### src/rtl/booth_seq_multiplier_if.sv
// Operand/result handshake bundle for booth_seq_multiplier.
//   in_valid/in_ready   : operand handshake (M, R, is_signed)
//   busy                : Booth iteration in progress
//   out_valid/out_ready : result handshake (RES)
// master = operand producer / result consumer, slave = the multiplier.
interface booth_seq_multiplier_if #(
    parameter int unsigned m_size = 8,
    parameter int unsigned r_size = 8
);
    localparam int unsigned res_size = m_size + r_size;

    logic                in_valid;
    logic                in_ready;
    logic [m_size-1:0]   M;
    logic [r_size-1:0]   R;
    logic                is_signed;
    logic                busy;
    logic                out_valid;
    logic                out_ready;
    logic [res_size-1:0] RES;

    modport master (
        output in_valid, M, R, is_signed, out_ready,
        input  in_ready, busy, out_valid, RES
    );

    modport slave (
        input  in_valid, M, R, is_signed, out_ready,
        output in_ready, busy, out_valid, RES
    );
endinterface

### src/rtl/booth_seq_multiplier.sv
// Iterative radix-2 Booth multiplier, one Booth step per clock.
// Ports:
//   clk  - rising-edge clock
//   rst  - synchronous active-high reset
//   bus  - slave side of booth_seq_multiplier_if: operands M/R/is_signed via
//          in_valid/in_ready, product RES via out_valid/out_ready, busy flag.
// A transaction takes r_size+1 steps after acceptance; RES holds in DONE until
// out_ready and keeps the last product after returning to IDLE.
module booth_seq_multiplier #(
    parameter int unsigned m_size = 8,
    parameter int unsigned r_size = 8
) (
    input logic                   clk,
    input logic                   rst,
    booth_seq_multiplier_if.slave bus
);
    localparam int unsigned res_size = m_size + r_size;
    localparam int unsigned p_size   = m_size + r_size + 3;
    localparam int unsigned cnt_size = $clog2(r_size + 2);
    localparam logic [cnt_size-1:0] last_step = cnt_size'(r_size);

    typedef enum logic [1:0] {StIdle, StBusy, StDone} state_e;

    state_e              state_q, state_d;
    logic [p_size-1:0]   p_q, p_d;
    logic [m_size:0]     a_q, a_d;
    logic [m_size:0]     s_q, s_d;
    logic [cnt_size-1:0] cnt_q, cnt_d;
    logic [res_size-1:0] res_q, res_d;

    logic [m_size:0]     m_ext;
    logic [r_size:0]     r_ext;
    logic [m_size:0]     upper;
    logic [m_size:0]     addend;
    logic [m_size:0]     upper_sum;
    logic [p_size-1:0]   p_shifted;

    // Operand extension and one Booth step (add/sub then arithmetic shift).
    // The extra top bit makes -M exact for the most-negative signed M.
    always_comb begin
        m_ext  = bus.is_signed ? {bus.M[m_size-1], bus.M} : {1'b0, bus.M};
        r_ext  = bus.is_signed ? {bus.R[r_size-1], bus.R} : {1'b0, bus.R};
        upper  = p_q[p_size-1 -: m_size+1];
        addend = '0;
        case (p_q[1:0])
            2'b01:   addend = a_q;
            2'b10:   addend = s_q;
            default: addend = '0;
        endcase
        upper_sum = upper + addend;
        p_shifted = {upper_sum[m_size], upper_sum, p_q[r_size+1:1]};
    end

    always_comb begin
        state_d = state_q;
        p_d     = p_q;
        a_d     = a_q;
        s_d     = s_q;
        cnt_d   = cnt_q;
        res_d   = res_q;
        case (state_q)
            StIdle: begin
                if (bus.in_valid) begin
                    p_d     = {{(m_size + 1){1'b0}}, r_ext, 1'b0};
                    a_d     = m_ext;
                    s_d     = -m_ext;
                    cnt_d   = '0;
                    state_d = StBusy;
                end
            end
            StBusy: begin
                p_d   = p_shifted;
                cnt_d = cnt_q + cnt_size'(1);
                if (cnt_q == last_step) begin
                    res_d   = p_shifted[res_size:1];
                    state_d = StDone;
                end
            end
            StDone: begin
                if (bus.out_ready) begin
                    state_d = StIdle;
                end
            end
            default: state_d = StIdle;
        endcase
    end

    always_ff @(posedge clk) begin
        if (rst) begin
            state_q <= StIdle;
            p_q     <= '0;
            a_q     <= '0;
            s_q     <= '0;
            cnt_q   <= '0;
            res_q   <= '0;
        end else begin
            state_q <= state_d;
            p_q     <= p_d;
            a_q     <= a_d;
            s_q     <= s_d;
            cnt_q   <= cnt_d;
            res_q   <= res_d;
        end
    end

    assign bus.in_ready  = (state_q == StIdle);
    assign bus.busy      = (state_q == StBusy);
    assign bus.out_valid = (state_q == StDone);
    assign bus.RES       = res_q;
endmodule

### src/flat_wrapper.sv
// flat-port wrapper written by rule: the top's interface ports become plain ports
module booth_seq_multiplier_flat 
#(
    parameter int unsigned m_size = 8,
    parameter int unsigned r_size = 8
)
  (clk, rst, bus_in_valid, bus_M, bus_R, bus_is_signed, bus_out_ready, bus_in_ready, bus_busy, bus_out_valid, bus_RES);
  booth_seq_multiplier_if #(.m_size(m_size), .r_size(r_size)) bus_i ();
  input logic clk;
  input logic rst;
  input wire logic [$bits(bus_i.in_valid)-1:0] bus_in_valid;
  input wire logic [$bits(bus_i.M)-1:0] bus_M;
  input wire logic [$bits(bus_i.R)-1:0] bus_R;
  input wire logic [$bits(bus_i.is_signed)-1:0] bus_is_signed;
  input wire logic [$bits(bus_i.out_ready)-1:0] bus_out_ready;
  output wire logic [$bits(bus_i.in_ready)-1:0] bus_in_ready;
  output wire logic [$bits(bus_i.busy)-1:0] bus_busy;
  output wire logic [$bits(bus_i.out_valid)-1:0] bus_out_valid;
  output wire logic [$bits(bus_i.RES)-1:0] bus_RES;
  assign bus_i.in_valid = bus_in_valid;
  assign bus_i.M = bus_M;
  assign bus_i.R = bus_R;
  assign bus_i.is_signed = bus_is_signed;
  assign bus_i.out_ready = bus_out_ready;
  assign bus_in_ready = bus_i.in_ready;
  assign bus_busy = bus_i.busy;
  assign bus_out_valid = bus_i.out_valid;
  assign bus_RES = bus_i.RES;
  booth_seq_multiplier #(.m_size(m_size), .r_size(r_size)) u_core (.clk(clk), .rst(rst), .bus(bus_i));
endmodule
### config.mk
export PLATFORM = asap7
export DESIGN_NAME = booth_seq_multiplier_flat
export DESIGN_NICKNAME = d
export VERILOG_FILES = /design/src/rtl/booth_seq_multiplier_if.sv /design/src/rtl/booth_seq_multiplier.sv /design/src/flat_wrapper.sv
export SDC_FILE = /design/constraint.sdc
export NUM_CORES = 1
export LEC_CHECK = 0
export BUFFER_PORTS_ARGS = -buffer_cell BUFx2_ASAP7_75t_R
export CAP_MARGIN = 30
export CORE_UTILIZATION = 55
export CORNER = TC
export CTS_CLUSTER_DIAMETER = 20
export DETAILED_ROUTE_END_ITERATION = 7
export GPL_TIMING_DRIVEN = 0
export HOLD_SLACK_MARGIN = 15.0
export PLACE_DENSITY = 0.77
export SLEW_MARGIN = 5
export SYNTH_ARGS = -nofsm -noshare
export SYNTH_HDL_FRONTEND = slang
export SYNTH_SLANG_ARGS = --single-unit
### constraint.sdc
# times in ps, capacitances in fF
create_clock -name clk -period 1130 [get_ports clk]
set_clock_uncertainty 10 [all_clocks]
set_input_delay 226 -clock clk [delete_from_list [all_inputs] [get_ports clk]]
set_output_delay 226 -clock clk [all_outputs]
set_load 0.5 [all_outputs]
==> results of run 1 <==
## state kept, by name, indices dropped and copies added, names as in the netlist
register and flops:
u_core.state_q 2, u_core.p_q 18, u_core.a_q 8, u_core.s_q 9, u_core.bus.RES 16, u_core.cnt_q 4
## kinds of logic (layout without fill, tap and decap cells)
group	Yosys count	count (layout)	synth area share, %
compound gates	102	102	28.4
xor+xnor	14	14	5.21
fa+ha+maj	7	7	2.47
buf+inv	55	109	6.80
flops	57	57	38.6
simple gates	90	90	18.6
## routing by layer
metal	vias to the layer above	share of wire [%]	GRT usage, %
M7	-	0	0
M6	0	0	0
M5	0	2.9	3.09
M4	30	8.5	2.34
M3	183	46	16.0
M2	1709	43	21.5
M1	1233	-	-
## worst register-to-register path, stage by stage (launching register included)
cell and delay [ps]:
DFFHQNx1 87, INVx3 24, NAND2x1 41, AO21x1 35
NOR2x1 18, FAx1 35, INVx1 22, FAx1 38
MAJx2 40, MAJx2 25, XNOR2x2 36, AO32x1 32
AND2x2 20
## final cells by class
cell class	instances	area (um^2)	area share, %
Multi-Input combinational cell	213	23.5	47.0
Sequential cell	57	16.6	33.2
Timing Repair Buffer	38	2.77	5.53
Clock buffer	12	1.97	3.93
Tap cell	64	1.87	3.73
Inverter	39	1.76	3.52
Buffer	16	1.17	2.33
Clock inverter	4	0.408	0.815
## per-stage QoR
stage	hold slack [ps]	util, %	worst slack (ps)
after CTS	53.6	65.9	560
after global routing	54.9	65.9	544
final	53.7	65.9	556
after floorplan	51.2	-	682
after global placement	53.7	62.7	636
after detailed placement	54.4	62.7	634
## worst min path at each step
stage                  startpoint             to  slack, ps  depth (start not counted)
floorplan           u_core.p_q[2]  u_core.p_q[2]         51                          1
global placement    u_core.p_q[2]  u_core.p_q[2]         54                          1
detailed placement  u_core.p_q[6]  u_core.p_q[6]         54                          1
CTS                 u_core.p_q[7]  u_core.p_q[7]         54                          1
global route        u_core.p_q[6]  u_core.p_q[6]         55                          1
finish              u_core.p_q[6]  u_core.p_q[6]         54                          1
## cell usage in the layout, fill, tap and decap left out, drive strengths merged
cell	count
BUF	66
DFFHQN	57
INV	43
OA211	38
NAND2	30
AND2	19
AO21	18
OR3	14
NOR2	11
OA21	8
XOR2	8
OAI21	7
AOI211	7
AND3	7
AO32	6
XNOR2	6
OA22	5
MAJ	5
OR2	4
AO221	4
OAI22	3
AND4	3
AOI21	3
FA	2
NAND3	1
OR4	1
OA221	1
OA222	1
AOI22	1
## power by group through the flow
| stage | Clock (mW) | Sequential [mW] | Combinational [mW] |
|---|---|---|---|
| 6_report | 0.0627 | 0.0649 | 0.0175 |
| 5_1_grt | 0.0648 | 0.0650 | 0.0184 |
| 4_1_cts | 0.0628 | 0.0649 | 0.0175 |
| 2_1_floorplan | 0 | 0.0671 | 0.0138 |
| 3_5_place_dp | 0 | 0.0675 | 0.0174 |
| 3_3_place_gp | 0 | 0.0674 | 0.0172 |
==> summary.md, run 1 <==
| Metric | Value |
|---|---|
| Outcome | completed |
| Fin nets | 397 |
| Max FO, Critical Path | 10 |
| Cell taking the most area after synthesis | DFFHQNx1 |
| Int Power | 0.107 mW |
| Critical path arrival | 338 ps |
| HPWL after DPL | 613 um |
| M4 wire len | 70 um |
| CTS Root Cell | BUFx2 |
| M3 routed WL | 375 um |
| H-tree Lvls | 3 |
| Switching fraction of total power | 26.1% |
| Row cnt | 32 |
| N_diodes | 0 |
| Post-synthesis cell type count | 31 |
| Num CTS Buffers | 9 |
| Endpoint class of the critical path | primary output |
| Slew @ Worst Pin | 112 ps |
| Largest net degree at the start of global routing | 13 |
| First-pass GRT wire length | 1.35 mm |
| Post-synth top cells | DFFHQNx1, OA211x2, INVx1 |
| Slowest CP cell | NAND2x1 |
| PD cells | 2900 nW/um^2 |
| Reg2reg setup slack | 669 ps |
| Via count | 3,155 |
| Critical register-to-register path startpoint | u_core.p_q[1] |
| TNS Setup | 0 ps |
| Unrepaired setup endpoints after global routing | false |
| Drt pass-1 iters | 4 |
| Fill count | 429 |
| Non-Filler Instances | 443 |
| Port buffer count | 38 |
| Delay-heaviest family, CP | buffers and inverters |
| Die Y | 10.9 um |
| DR DRC count | 0 |
| F_max | 1740 MHz |
| Number of max-cap violations | 0 |
| R2R depth | 12 |
| Worst path bufs/invs | 5 |
| Clk pwr share | 43.2% |
| DR WL/cell | 1.85 um |
| Setup violators final | 0 |
| Number of I/O pins | 40 |
| Synthesized instance count | 325 |
| Crit path launch | u_core.state_q[0] |
| Dpl cells | 427 |
| Design Power | 0.145 mW |
| Sw power | 0.0379 mW |
| Slew headroom | 65.1% |
| Worst-path clk slew | 37 ps |
| Setup CP Type | register to primary output |
| Total GRT Usage | 8.78% |
| Clock Tree Buf Depth | 2 |
| Final min period | 574 ps |
| CP Launch Type | register |
| Syn. warnings | 1 |
| Leakage power | 46.1 nW |
| Area Growth Syn to Fin | 16.3% |
| M2 Wirelength | 349 um |
| Yosys top cell area share | 38.6% |
| Worst Path Required | 894 ps |
| Slowest stage delay, CP | 58 ps |
| Worst Setup EP | bus_busy |
| Die W | 10.9 um |
| Iteration-0 DRC Markers | 71 |
| Register bit total from synthesis | 57 |
| Vias in the first global route | 2,939 |
| Core Area | 76.0 um^2 |
| Post-Syn Area | 43.1 um^2 |
| Clock Sinks | 57 |
| # resized after CTS | 0 |
| Hold-fix buffers, CTS | 0 |
| FF-to-FF End | u_core.p_q[14] |
| Post-synth top flop | DFFHQNx1 |
| Area contributors post-synth | DFFHQNx1, OA211x2, NAND2x1 |
| Synth Area per Inst | 0.133 um^2 |
| Fin. Hold Viols | 0 |
| Mapped Nets | 348 |
| Die area | 118 um^2 |
| Drt via density | 7.12 |
| CTS tree | done |
| Grt ovf | 0 |
| Final Instance Area | 50.1 um^2 |
| Crit path depth | 6 |
| Max-slew violation count | 0 |
| Async SR Flop Fraction | 0% |
| Worst min path class | register to register |
| Tcrit/Tclk final | 50.8% |
| Most frequent CP cell | BUFx2 |
| Maximum VDD drop | 1.10 mV |
| ANT nets after route | 0 |
| Final wirelength | 820 um |
| Combinational share of power | 12.1% |
| CP Cell Sequence | BUFx2, INVx2, NAND2x1, INVx1, BUFx2, BUFx2 |
| Worst-skew pair later-pin latency | 63 ps |
| Reg power frac | 44.7% |
| Initial Utilization | 56.7% |
| DP Area | 47.7 um^2 |
| GP Congestion | 0.572 |
| Post-CTS Setup Inserts | 0 |
| Register area share after synthesis | 38.6% |
| Cell with the most instances after synthesis | DFFHQNx1 |
| Layout cell share with drive strength beyond 1 | 44.3% |
Note: power is estimated with default switching activity, not from simulation.
==> inputs of run 2 (changes only) <==
--- a/config.mk
+++ b/config.mk
@@ -7,13 +7,13 @@
 export LEC_CHECK = 0
 export BUFFER_PORTS_ARGS = -buffer_cell BUFx2_ASAP7_75t_R
 export CAP_MARGIN = 30
-export CORE_UTILIZATION = 55
+export CORE_UTILIZATION = 53
 export CORNER = TC
 export CTS_CLUSTER_DIAMETER = 20
 export DETAILED_ROUTE_END_ITERATION = 7
 export GPL_TIMING_DRIVEN = 0
 export HOLD_SLACK_MARGIN = 15.0
-export PLACE_DENSITY = 0.77
+export PLACE_DENSITY = 0.78
 export SLEW_MARGIN = 5
 export SYNTH_ARGS = -nofsm -noshare
 export SYNTH_HDL_FRONTEND = slang
==> constraint.sdc (replaced) <==
# times in ps, capacitances in fF
create_clock -name clk -period 470 [get_ports clk]
set_clock_uncertainty 10 [all_clocks]
set_input_delay 94 -clock clk [delete_from_list [all_inputs] [get_ports clk]]
set_output_delay 94 -clock clk [all_outputs]
set_load 0.5 [all_outputs]
==> run 2 against run 1 <==
- routed wire length shrank 2.2%
- register-to-register slack got worse by 650 ps
- first-iteration DRC count rose by 30%
- critical path type is now register to register
- largest cell class unchanged
- largest power group unchanged
==> summary.md, run 2 (synthesized netlist as in run 1, its figures left out) <==
| Metric | Value |
|---|---|
| Slew headroom | 67.2% |
| Endpoint class of the critical path | register |
| TNS Setup | 0 ps |
| Unrepaired setup endpoints after global routing | false |
| Most frequent cells in the layout | BUFx2, DFFHQNx1, OA211x2 |
| DR WL/cell | 1.80 um |
| Critical register-to-register path startpoint | u_core.p_q[1] |
| Number of max-cap violations | 0 |
| Dpl cells | 429 |
| Hold-fix buffers, CTS | 0 |
| CTS Root Cell | BUFx2 |
| M2 Wirelength | 328 um |
| PnR worst setup slack | 23.4 ps |
| Hold_sp | rst |
| Setup CP Type | register to register |
| Iteration-0 DRC Markers | 92 |
| Core Area | 79.9 um^2 |
| Final min period | 447 ps |
| DR DRC count | 0 |
| Die area | 121 um^2 |
| Row cnt | 33 |
| Leakage power | 45.6 nW |
| HPWL after DPL | 598 um |
| Slowest stage delay, CP | 81 ps |
| GP Congestion | 0.568 |
| Final Instance Area | 49.8 um^2 |
| Maximum VDD drop | 2.22 mV |
| Total GRT Usage | 8.17% |
| Reg with most FFs | u_core.p_q |
| Clock Tree Buf Depth | 2 |
| Slew @ Worst Pin | 105 ps |
| Worst min path class | primary input to register |
| Tcrit/Tclk final | 95.0% |
| Hold Path Depth | 2 |
| ANT nets after route | 0 |
| Grt ovf | 0 |
| Clock Sinks | 57 |
| Num CTS Buffers | 9 |
| Design Power | 0.330 mW |
| Die W | 11.0 um |
| PD cells | 6610 nW/um^2 |
| Worst Path Required | 523 ps |
| N_diodes | 0 |
| H-tree Lvls | 3 |
| Vias in the first global route | 2,754 |
| Reg2reg setup slack | 23 ps |
| F_max | 2240 MHz |
| CP Launch Type | register |
| Dpl ws | 19.5 ps |
| DP Area | 47.8 um^2 |
| Initial Utilization | 53.9% |
| Largest net degree at the start of global routing | 13 |
| Fin nets | 397 |
| Slowest CP cell | DFFHQNx2 |
| Worst-skew pair later-pin latency | 65 ps |
| Commonest non-fill, non-tap cell in the layout | BUFx2 |
| Area Growth Syn to Fin | 15.6% |
| M3 routed WL | 368 um |
| Drt pass-1 iters | 4 |
| Die Y | 11.0 um |
| Critical path arrival | 499 ps |
| CP Cell Sequence | INVx3, NAND2x1, AO21x1, NOR2x1, FAx1, INVx1, FAx1, MAJx2, MAJx2, XNOR2x2, AO32x1, AND2x2 |
| Fin. Hold Viols | 0 |
| Via count | 3,110 |
| Layout cell share with drive strength beyond 1 | 44.6% |
| Port buffer count | 38 |
| Max FO, Critical Path | 7 |
| Hold path endpoint | u_core.p_q[2] |
| Non-Filler Instances | 445 |
| Worst-path clk slew | 36 ps |
| M4 wire len | 81 um |
| Number of I/O pins | 40 |
| First-pass GRT wire length | 1.28 mm |
| FF-to-FF End | u_core.p_q[14] |
| Outcome | completed |
| Drt via density | 6.99 |
| CTS tree | done |
| R2R depth | 12 |
| Max-slew violation count | 0 |
| Max FFs per register | 18 |
| Setup violators final | 0 |
| Final wirelength | 802 um |
## run 2: changes by cell type in the layout (fill, tap and decap cells not counted), sizes merged
cell	before	now
BUF	66	65
INV	43	44
## run 2: critical path, delay by kind of cell (launching register included)
family / cells / cell delay (ps)
AOI/OAI and AO/OA: 2 / 66
xor gates and xnor gates: 1 / 36
adders and majority gates: 4 / 135
buffers and inverters: 2 / 39
DFF: 1 / 81
and+or+nand+nor: 3 / 75
## run 2: routing by layer
| metal | global-route usage, % | share of wire [%] | vias to the layer above |
|---|---|---|---|
| M5 | 2.80 | 3.0 | 0 |
| M7 | 0 | 0 | - |
| M1 | - | - | 1233 |
| M4 | 2.69 | 10 | 30 |
| M2 | 19.3 | 41 | 1664 |
| M6 | 0 | 0 | 0 |
| M3 | 15.2 | 46 | 183 |
## run 2: power breakdown
part           switching, mW  internal (mW)  total [mW]
Combinational         0.0219         0.0201      0.0421
Clock                 0.0639         0.0676       0.132
Sequential           0.00585          0.150       0.156
## run 2: how the worst max path moves through the flow
stage               slack, ps  cells past startpoint            endpoint     startpoint
global route                4                     12  u_core.bus.RES[15]  u_core.p_q[0]
CTS                        12                     12      u_core.p_q[14]  u_core.p_q[1]
floorplan                  54                     12      u_core.p_q[14]  u_core.p_q[1]
finish                     23                     12      u_core.p_q[14]  u_core.p_q[1]
detailed placement         20                     12      u_core.p_q[14]  u_core.p_q[1]
global placement           20                     12      u_core.p_q[14]  u_core.p_q[1]
## run 2: layout make-up
| class | instances | area (um^2) |
|---|---|---|
| clock inverters | 5 | 0.496 |
| plain buffers | 16 | 1.17 |
| clock buffers | 11 | 1.53 |
| fillers | 416 | 30.0 |
| well taps | 66 | 1.92 |
| inverters | 39 | 1.76 |
| multi-input cells | 213 | 23.5 |
| flip-flops and latches | 57 | 16.6 |
| repair buffers | 38 | 2.77 |
## run 2: stage by stage
stage	util, %	hold WS, ps
global route	62.4	34.7
finish	62.4	37.8
global placement	59.8	53.6
detailed placement	59.8	53.5
CTS	62.4	37.3
floorplan	-	51.2
## run 2: repair_timing
item,4_1_cts,5_1_grt
setup buffers,0,0
resized for setup,0,1
endpoints found under the setup margin,0,3
==> inputs of run 3 (changes only) <==
--- a/config.mk
+++ b/config.mk
@@ -7,13 +7,12 @@
 export LEC_CHECK = 0
 export BUFFER_PORTS_ARGS = -buffer_cell BUFx2_ASAP7_75t_R
 export CAP_MARGIN = 30
-export CORE_UTILIZATION = 53
+export CORE_UTILIZATION = 30
 export CORNER = TC
 export CTS_CLUSTER_DIAMETER = 20
 export DETAILED_ROUTE_END_ITERATION = 7
 export GPL_TIMING_DRIVEN = 0
 export HOLD_SLACK_MARGIN = 15.0
-export PLACE_DENSITY = 0.78
 export SLEW_MARGIN = 5
 export SYNTH_ARGS = -nofsm -noshare
 export SYNTH_HDL_FRONTEND = slang
==> run 3 against run 2 <==
- via count fell by 2.3%
- utilization fell by 27 points
- final cell count rose by 4.7%
- register-to-register slack barely moved
- routed wire length rose by 10%
- clock-buffer cell count rose by 2
- flip-flop and latch count did not move
- power fell by 8.1%
- largest power group unchanged
- final area rose by 0.20%
- critical path type unchanged
==> summary.md, run 3 (synthesized netlist as in run 1, its figures left out) <==
| Metric | Value |
|---|---|
| Outcome | completed |
| CTS Root Cell | BUFx4 |
| Most frequent cells in the layout | DFFHQNx1, BUFx2, OA211x2 |
| DR DRC count | 0 |
| Max FO, Critical Path | 7 |
| Num CTS Buffers | 9 |
| Drt pass-1 iters | 4 |
| Critical path arrival | 496 ps |
| Max FFs per register | 18 |
| Clock Sinks | 57 |
| Fin nets | 397 |
| Clk pwr share | 34.3% |
| ANT nets after route | 0 |
| Int Power | 0.221 mW |
| Maximum VDD drop | 1.41 mV |
| Reg power frac | 51.7% |
| Tcrit/Tclk final | 95.0% |
| Switching fraction of total power | 27.2% |
| Via count | 3,037 |
| Core Area | 142 um^2 |
| Number of max-cap violations | 0 |
| Commonest non-fill, non-tap cell in the layout | DFFHQNx1 |
| Total GRT Usage | 5.66% |
| Worst-path clk slew | 20 ps |
| CP Cell Sequence | INVx2, NAND2x1, AO21x1, NOR2x1, FAx1, INVx1, FAx1, MAJx2, MAJx2, XNOR2x2, AO32x1, AND2x2 |
| Delay-heaviest family, CP | adder cells |
| Drt via density | 6.52 |
| Area Growth Syn to Fin | 15.9% |
| Worst min path class | primary input to register |
| Leakage power | 44.6 nW |
| Slew headroom | 65.8% |
| Final wirelength | 882 um |
| HPWL after DPL | 649 um |
| Endpoint class of the critical path | register |
| Fin. Hold Viols | 0 |
| F_max | 2240 MHz |
| Layout cell share with drive strength beyond 1 | 44.4% |
| Grt ovf | 0 |
| Setup violators final | 0 |
| First-pass GRT wire length | 1.39 mm |
| TNS Setup | 0 ps |
| Largest net degree at the start of global routing | 11 |
| Slowest stage delay, CP | 75 ps |
| Number of I/O pins | 40 |
| Port buffer count | 38 |
| Worst path bufs/invs | 2 |
| Clock Tree Buf Depth | 2 |
| PD cells | 6070 nW/um^2 |
| H-tree Lvls | 3 |
| M4 wire len | 57 um |
| Row cnt | 44 |
| Post-CTS Setup Inserts | 0 |
| Iteration-0 DRC Markers | 86 |
| GP Congestion | 0.527 |
| Vias in the first global route | 2,861 |
| Worst Path Required | 520 ps |
| DR WL/cell | 1.89 um |
| N_diodes | 0 |
| Unrepaired setup endpoints after global routing | false |
| Combinational share of power | 13.9% |
| Sw power | 0.0822 mW |
| Reg with most FFs | u_core.p_q |
| CTS tree | done |
| PnR worst setup slack | 23.7 ps |
| Die Y | 14.0 um |
| Initial Utilization | 30.4% |
| Max-slew violation count | 0 |
| Dpl ws | 18.2 ps |
| Slew @ Worst Pin | 110 ps |
| M3 routed WL | 388 um |
| Worst-skew pair later-pin latency | 61 ps |
| Die W | 14.0 um |
| CP Launch Type | register |
| M2 Wirelength | 403 um |
| Slowest CP cell | DFFHQNx1 |
| Setup CP Type | register to register |
| Die area | 196 um^2 |
| Final min period | 446 ps |
[run 3: cell types whose count changed in the layout (fill, tap and decap cells not counted)]
cell and delta:
BUFx4 +9, BUFx2 -8, BUFx4f +3, INVx5 -3, BUFx24 -2, INVx3 +1
INVx6 -1
[run 3: per-stage QoR]
stage	utilization (%)	power [mW]	instance area, um^2	cells	hold slack [ps]
global route	35.2	0.311	49.9	466	46.8
CTS	35.2	0.303	49.9	466	46.8
finish	35.2	0.303	49.9	466	48.0
floorplan	-	0.195	43.1	325	51.2
global placement	34.2	0.204	48.4	451	53.5
detailed placement	34.2	0.204	48.4	451	53.2
[run 3: layer usage]
layer / part of all wire, % / vias up / global-route usage (%)
M3: 44 / 118 / 9.89
M2: 46 / 1659 / 13.9
M7: 0 / - / 0
M6: 0 / 0 / 0
M4: 6.5 / 28 / 1.74
M5: 3.6 / 0 / 2.20
M1: - / 1232 / -
[run 3: path summary, 6_finish.rpt]
check | slack [ps] | endpoint | start | depth (start not counted)
max | 24 | u_core.p_q[14] | u_core.p_q[0] | 12
min | 48 | u_core.state_q[1] | bus_out_ready | 3
max reg2reg | 24 | u_core.p_q[14] | u_core.p_q[0] | 12
min reg2reg | 54 | u_core.p_q[2] | u_core.p_q[2] | 1
[run 3: worst reg2reg max path, stage by stage (launching register included)]
cell and delay [ps]:
DFFHQNx1 75, INVx2 24, NAND2x1 36, AO21x1 38
NOR2x1 19, FAx1 34, INVx1 21, FAx1 37
MAJx2 40, MAJx2 25, XNOR2x2 37, AO32x1 32
AND2x2 19
[run 3: cell type report]
class,count,area (um^2)
tap,88,2.57
buffer,16,1.17
multi-input combinational,213,23.5
sequential,57,16.6
clock inverter,2,0.146
timing repair buffer,38,2.77
fill,680,91.9
inverter,39,1.76
clock buffer,13,1.34
[run 3: what timing repair did]
action,4_1_cts,5_1_grt
hold buffers,0,0
endpoints found under the setup margin,0,1
resized for setup,0,1
[run 3: power by group through the flow]
stage	clock network, mW	registers, mW	logic, mW
3_5_place_dp	0	0.162	0.0421
4_1_cts	0.104	0.157	0.0423
6_report	0.104	0.157	0.0422
3_3_place_gp	0	0.162	0.0418
5_1_grt	0.110	0.157	0.0444
2_1_floorplan	0	0.161	0.0332
